$ cat config.mk
export PLATFORM = asap7
export DESIGN_NAME = squeezer
export DESIGN_NICKNAME = d
export VERILOG_FILES = /design/src/rtl/hash_pkg.sv /design/src/rtl/squeeze_buf.sv /design/src/rtl/squeezer.sv
export SDC_FILE = /design/constraint.sdc
export NUM_CORES = 1
export LEC_CHECK = 0
export ABC_AREA = 1
export BUFFER_PORTS_ARGS = -buffer_cell BUFx2_ASAP7_75t_R
export CORE_AREA = 2.5 2.5 55.4 55.6
export CORNER = TC
export CTS_CLUSTER_SIZE = 20
export DETAILED_ROUTE_END_ITERATION = 16
export DIE_AREA = 0 0 57.9 58.1
export GPL_TIMING_DRIVEN = 1
export PLACE_DENSITY_LB_ADDON = 0.05
export SYNTH_ARGS = -nofsm -noshare
export SYNTH_HDL_FRONTEND = slang
export SYNTH_SLANG_ARGS = --single-unit
export TNS_END_PERCENT = 20
$ cat constraint.sdc
# times in ps, capacitances in fF
create_clock -name clk -period 530 [get_ports clk]
set_input_delay 53 -clock clk [delete_from_list [all_inputs] [get_ports clk]]
set_output_delay 53 -clock clk [all_outputs]
set_load 5 [all_outputs]
$ cat src/rtl/hash_pkg.sv
// Shared constants and state encoding for the hash core output path.
package hash_pkg;

  localparam int STATE_BITS = 1600;
  localparam int RATE_BITS  = 576;
  localparam int WORD_BITS  = 64;
  localparam int RATE_WORDS = RATE_BITS / WORD_BITS;

  typedef enum logic [1:0] {
    IDLE,
    WAIT_PERM,
    EMIT,
    REQ
  } squeeze_state_t;

endpackage

$ cat src/rtl/squeeze_buf.sv
// Rate-block capture register with a word-select read port.
// Bytes past rd_bytes are zeroed from the LSB side.
module squeeze_buf #(
  parameter int RATE_BITS = 576,
  parameter int WORD_BITS = 64,
  parameter int IDX_W     = 4,
  parameter int BYTES_W   = 4
) (
  input  logic                 clk,
  input  logic                 reset,
  input  logic                 capture,
  input  logic [RATE_BITS-1:0] rate_in,
  input  logic [IDX_W-1:0]     rd_idx,
  input  logic [BYTES_W-1:0]   rd_bytes,
  output logic [WORD_BITS-1:0] rd_word
);

  localparam int NUM_WORDS = RATE_BITS / WORD_BITS;
  localparam int WBYTES    = WORD_BITS / 8;

  logic [WORD_BITS-1:0] words_q [NUM_WORDS];
  logic [WORD_BITS-1:0] sel_word;

  // Word 0 is the most significant slice of the rate block.
  always_ff @(posedge clk) begin
    if (reset) begin
      for (int k = 0; k < NUM_WORDS; k++) words_q[k] <= '0;
    end else if (capture) begin
      for (int k = 0; k < NUM_WORDS; k++)
        words_q[k] <= rate_in[RATE_BITS-1-k*WORD_BITS -: WORD_BITS];
    end
  end

  always_comb begin
    sel_word = '0;
    if (int'(rd_idx) < NUM_WORDS) sel_word = words_q[rd_idx];
    rd_word = sel_word;
    for (int b = 0; b < WBYTES; b++) begin
      if (b >= int'(rd_bytes)) rd_word[WORD_BITS-1-8*b -: 8] = 8'h00;
    end
  end

endmodule

$ cat src/rtl/squeezer.sv
// Streams the rate part of the permutation state as handshaked words,
// requesting extra permutations until the requested byte count is met.
module squeezer #(
  parameter int RATE_BITS = hash_pkg::RATE_BITS,
  parameter int WORD_BITS = hash_pkg::WORD_BITS,
  parameter int LEN_W     = 16
) (
  input  logic                         clk,
  input  logic                         reset,
  input  logic                         start,
  input  logic [LEN_W-1:0]             out_len,
  input  logic [1599:0]                f_out,
  input  logic                         f_out_ready,
  output logic                         f_req,
  output logic [WORD_BITS-1:0]         dout,
  output logic                         dout_valid,
  input  logic                         dout_ready,
  output logic                         dout_last,
  output logic [$clog2(WORD_BITS/8):0] dout_bytes,
  output logic                         busy,
  output logic                         done
);

  import hash_pkg::*;

  localparam int NUM_WORDS = RATE_BITS / WORD_BITS;
  localparam int WBYTES    = WORD_BITS / 8;
  localparam int IDX_W     = (NUM_WORDS > 1) ? $clog2(NUM_WORDS) : 1;
  localparam int BYTES_W   = $clog2(WBYTES) + 1;

  squeeze_state_t       state_q, state_d;
  logic [LEN_W-1:0]     remaining_q, remaining_d;
  logic [IDX_W-1:0]     idx_q, idx_d;
  logic                 done_q, done_d;
  logic                 capture;
  logic                 word_last;
  logic [BYTES_W-1:0]   word_bytes;
  logic [WORD_BITS-1:0] buf_word;

  always_comb begin
    word_last  = (remaining_q <= LEN_W'(WBYTES));
    word_bytes = word_last ? BYTES_W'(remaining_q) : BYTES_W'(WBYTES);
  end

  always_ff @(posedge clk) begin
    if (reset) begin
      state_q     <= IDLE;
      remaining_q <= '0;
      idx_q       <= '0;
      done_q      <= 1'b0;
    end else begin
      state_q     <= state_d;
      remaining_q <= remaining_d;
      idx_q       <= idx_d;
      done_q      <= done_d;
    end
  end

  always_comb begin
    state_d     = state_q;
    remaining_d = remaining_q;
    idx_d       = idx_q;
    done_d      = 1'b0;
    capture     = 1'b0;
    case (state_q)
      IDLE: begin
        if (start) begin
          if (out_len != '0) begin
            remaining_d = out_len;
            state_d     = WAIT_PERM;
          end else begin
            done_d = 1'b1;
          end
        end
      end
      WAIT_PERM: begin
        if (f_out_ready) begin
          capture = 1'b1;
          idx_d   = '0;
          state_d = EMIT;
        end
      end
      EMIT: begin
        if (dout_ready) begin
          remaining_d = remaining_q - LEN_W'(word_bytes);
          if (word_last) begin
            state_d = IDLE;
            done_d  = 1'b1;
          end else if (idx_q == IDX_W'(NUM_WORDS - 1)) begin
            state_d = REQ;
          end else begin
            idx_d = idx_q + IDX_W'(1);
          end
        end
      end
      REQ:     state_d = WAIT_PERM;
      default: state_d = IDLE;
    endcase
  end

  squeeze_buf #(
    .RATE_BITS(RATE_BITS),
    .WORD_BITS(WORD_BITS),
    .IDX_W    (IDX_W),
    .BYTES_W  (BYTES_W)
  ) u_buf (
    .clk     (clk),
    .reset   (reset),
    .capture (capture),
    .rate_in (f_out[1599 -: RATE_BITS]),
    .rd_idx  (idx_q),
    .rd_bytes(word_bytes),
    .rd_word (buf_word)
  );

  // Word outputs are forced to zero outside EMIT so idle outputs read as 0.
  assign dout_valid = (state_q == EMIT);
  assign f_req      = (state_q == REQ);
  assign busy       = (state_q != IDLE);
  assign done       = done_q;
  assign dout       = dout_valid ? buf_word : '0;
  assign dout_bytes = dout_valid ? word_bytes : '0;
  assign dout_last  = dout_valid & word_last;

endmodule

==> metrics.cfg <==
[route]
drc = 0
ant_nets = 0
wire_per_inst_um = 3.45
viasPerCell = 6.36
dr.first_iter.drc_count = 340
drt_first_pass_iters = 4
vias = 36500
wl_um = 19800

[floorplan]
initial_core_util_pct = 14.5
rows = 195
pin_count = 1694
die_area_mm2 = 0.00336
coreArea_mm2 = 0.00278
fp.dieH_um = 58.1
die_w_um = 57.9

[setup_path]
r2r_cells = 7
crit_path_end_kind = output port
cp_slowest_cell = DFFHQNx3
crit_required_ps = 477
ff2ff_setup_slack_ps = 126
crit_chain = BUFx6f, BUFx16f, AO21x1, AO21x1, AND3x1, NOR2x1, AOI22x1, AOI21x1, BUFx3
crit_arrival_ps = 444
start_kind = flop
worstReg2RegStart = state_q[1]
crit_type = flop to output port
cpMostUsedCell = AO21x1
endpoint = dout[44]
cp.depth = 9
r2r_end = u_buf.words_q[4][47]
crit_path_max_incr_delay_ps = 71
crit_family = compound AO/OA/AOI/OAI gates
cp_num_buf_inv = 3
cp_max_fo = 46

[sta]
max_slew.worst_pin.slew_ps = 187
max_freq_mhz = 2010
hold_ws_ps = 13.1
final-hold-violation-count = 0
slew-limit-headroom_pct = 41.5
final_max_slew_viol_count = 0
timing.final.setup_violations = 0
layout_min_cycle_time_ps = 497
skew_ps = 12.6
period_share_pct = 93.8
rsz0062_at_grt = true

[global_routing]
grt_pass1_vias = 32400
grt_pass1_wl_um = 25600
track_usage_pct = 6.63
overflow = 0
grt_max_degree = 79

[logic_synthesis]
netlist.area_leader.share_pct = 43.8
synth_area_leaders = DFFHQNx1 44%, AO22x1 19%, INVx1 6.7%
yosysTopAreaCell = DFFHQNx1
syn_area_um2 = 402
synth_cell_types = 33
synthCells = 3092
yosysSeqAreaShare_pct = 43.8
synth_warnings = 8
avgSynthCellArea_um2 = 0.130
syn_nets = 4713
ys_ff_latch = 603

[pwr]
leakage_nw = 564
peakVddDrop_uv = 3650
power_density_mw_per_mm2 = 9430

[hold_path]
hold_path.class = input port to flop
min_from = f_out[1453]

[status]
status = completed

[final_layout]
final_util_pct = 21.4
area_delta_synth_final_pct = 47.9
diodes = 0
num-nets-final = 6746
drive_above_1_share_pct = 51.9

[clock_tree]
htreeDepth = 2
clock-root-buffer = BUFx16f
insertion_delay_ps = 96
cts_buffers = 43
clock_sinks = 603
cts_tree = done
clock_path_buffers = 3
cts.clk_slew.worst_paths_ps = 17

[run]
max-cap-violations = 0

[placement]
routabilityCongestion = 0.536
dpl.hpwl_um = 13900
port_buffers = 669

-- synthesized netlist by cell type (all sizes together) --
cell type	instances
AND2	35
AND3	43
AND4	8
AO21	272
AO22	577
AO31	1
AOI21	63
AOI211	2
AOI22	56
BUF	252
DFFHQN	603
INV	626
NAND2	64
NAND3	9
NOR2	110
NOR3	7
OA21	260
OA211	10
OAI21	18
OR2	2
OR3	63
OR4	8
XOR2	3
-- routing by layer --
layer,GRT usage (%),wire [um]
M7,0,0
M6,0,0
M5,2.21,1030
M4,2.98,1230
M3,12.5,8720
M2,14.8,8800
-- report_power, final --
part | internal [mW] | switching, mW
Clock | 0.962 | 0.571
Sequential | 1.75 | 0.103
Combinational | 1.08 | 1.14
Total | 3.79 | 1.81
-- flip-flops by register name, indices dropped and copies added, names as in the netlist, named ones only --
register	count
state_q	2
idx_q	4
u_buf.words_q	576
done	1
remaining_q	16
-- timing repair --
action	CTS	global route
cloned	3	11
hold buffers	855	592
pin swaps	2	9
endpoints found under the hold margin	597	303
setup buffers	5	12
endpoints found under the setup margin	59	54
resized for setup	29	58
-- final cells by class --
type,count,area (um^2)
clock buffer,67,22.9
clock inverter,5,0.467
fill,12700,2190
inverter,626,27.8
multi-input combinational,1611,180
sequential,603,176
tap,587,17.1
timing repair buffer,2238,170
timing repair inverter,2,0.233
-- metrics by stage --
| stage | instance area, um^2 | setup TNS (ps) | power, mW | cells | worst slack [ps] |
|---|---|---|---|---|---|
| global route | 594 | -3.49 | 5.87 | 5739 | -1.41 |
| global placement | 459 | 0 | 3.83 | 4189 | 70.1 |
| floorplan | 402 | 0 | 3.40 | 3092 | 179 |
| CTS | 547 | -48.1 | 5.56 | 5124 | -8.17 |
| finish | 594 | 0 | 5.61 | 5739 | 32.8 |
| detailed placement | 459 | 0 | 3.82 | 4189 | 76.7 |
-- how the worst min path moves through the flow --
stage          cells past startpoint  slack [ps]                   end
6_report                           3          13  u_buf.words_q[2][45]
5_1_grt                            4       -0.06  u_buf.words_q[4][13]
4_1_cts                            2         -40  u_buf.words_q[5][63]
3_5_place_dp                       2          63  u_buf.words_q[5][24]
3_3_place_gp                       2          63  u_buf.words_q[2][52]
2_1_floorplan                      2          62  u_buf.words_q[0][63]
-- kinds of logic (layout without fill, tap and decap cells) --
| kind of cell | after synthesis | in the layout | share of synthesized area, % |
|---|---|---|---|
| xor+xnor | 3 | 3 | 0.120 |
| compound gates | 1259 | 1259 | 36.2 |
| buf+inv | 878 | 2938 | 11.6 |
| flops | 603 | 603 | 43.8 |
| simple gates | 349 | 349 | 8.37 |
-- layout by cell type, fill, tap and decap left out, types with 3 or more instances in the layout --
cell type / instances
BUFx10: 10
DFFHQNx1: 599
BUFx24: 43
AOI22x1: 56
AOI21x1: 63
OAI21x1: 18
OA21x2: 260
OA211x2: 10
BUFx16f: 9
XOR2x2: 3
OR4x1: 8
NAND2x2: 6
NOR2x1: 90
INVx1: 614
INVx2: 7
BUFx3: 82
AO22x1: 577
NOR3x1: 7
BUFx12f: 10
BUFx6f: 24
AND4x1: 8
DFFHQNx3: 3
NAND3x1: 9
AO21x2: 4
AND3x1: 41
INVx3: 6
BUFx4f: 14
BUFx8: 3
AO21x1: 268
NOR2x2: 20
BUFx2: 2109
AND2x2: 32
OR3x1: 62
NAND2x1: 58
INVx6: 3
-- worst min-delay path: cells and delay by family --
kind | cells | cell delay (ps)
compound gates | 1 | 21
buf+inv | 2 | 39
Note: power is estimated with default switching activity, not from simulation.
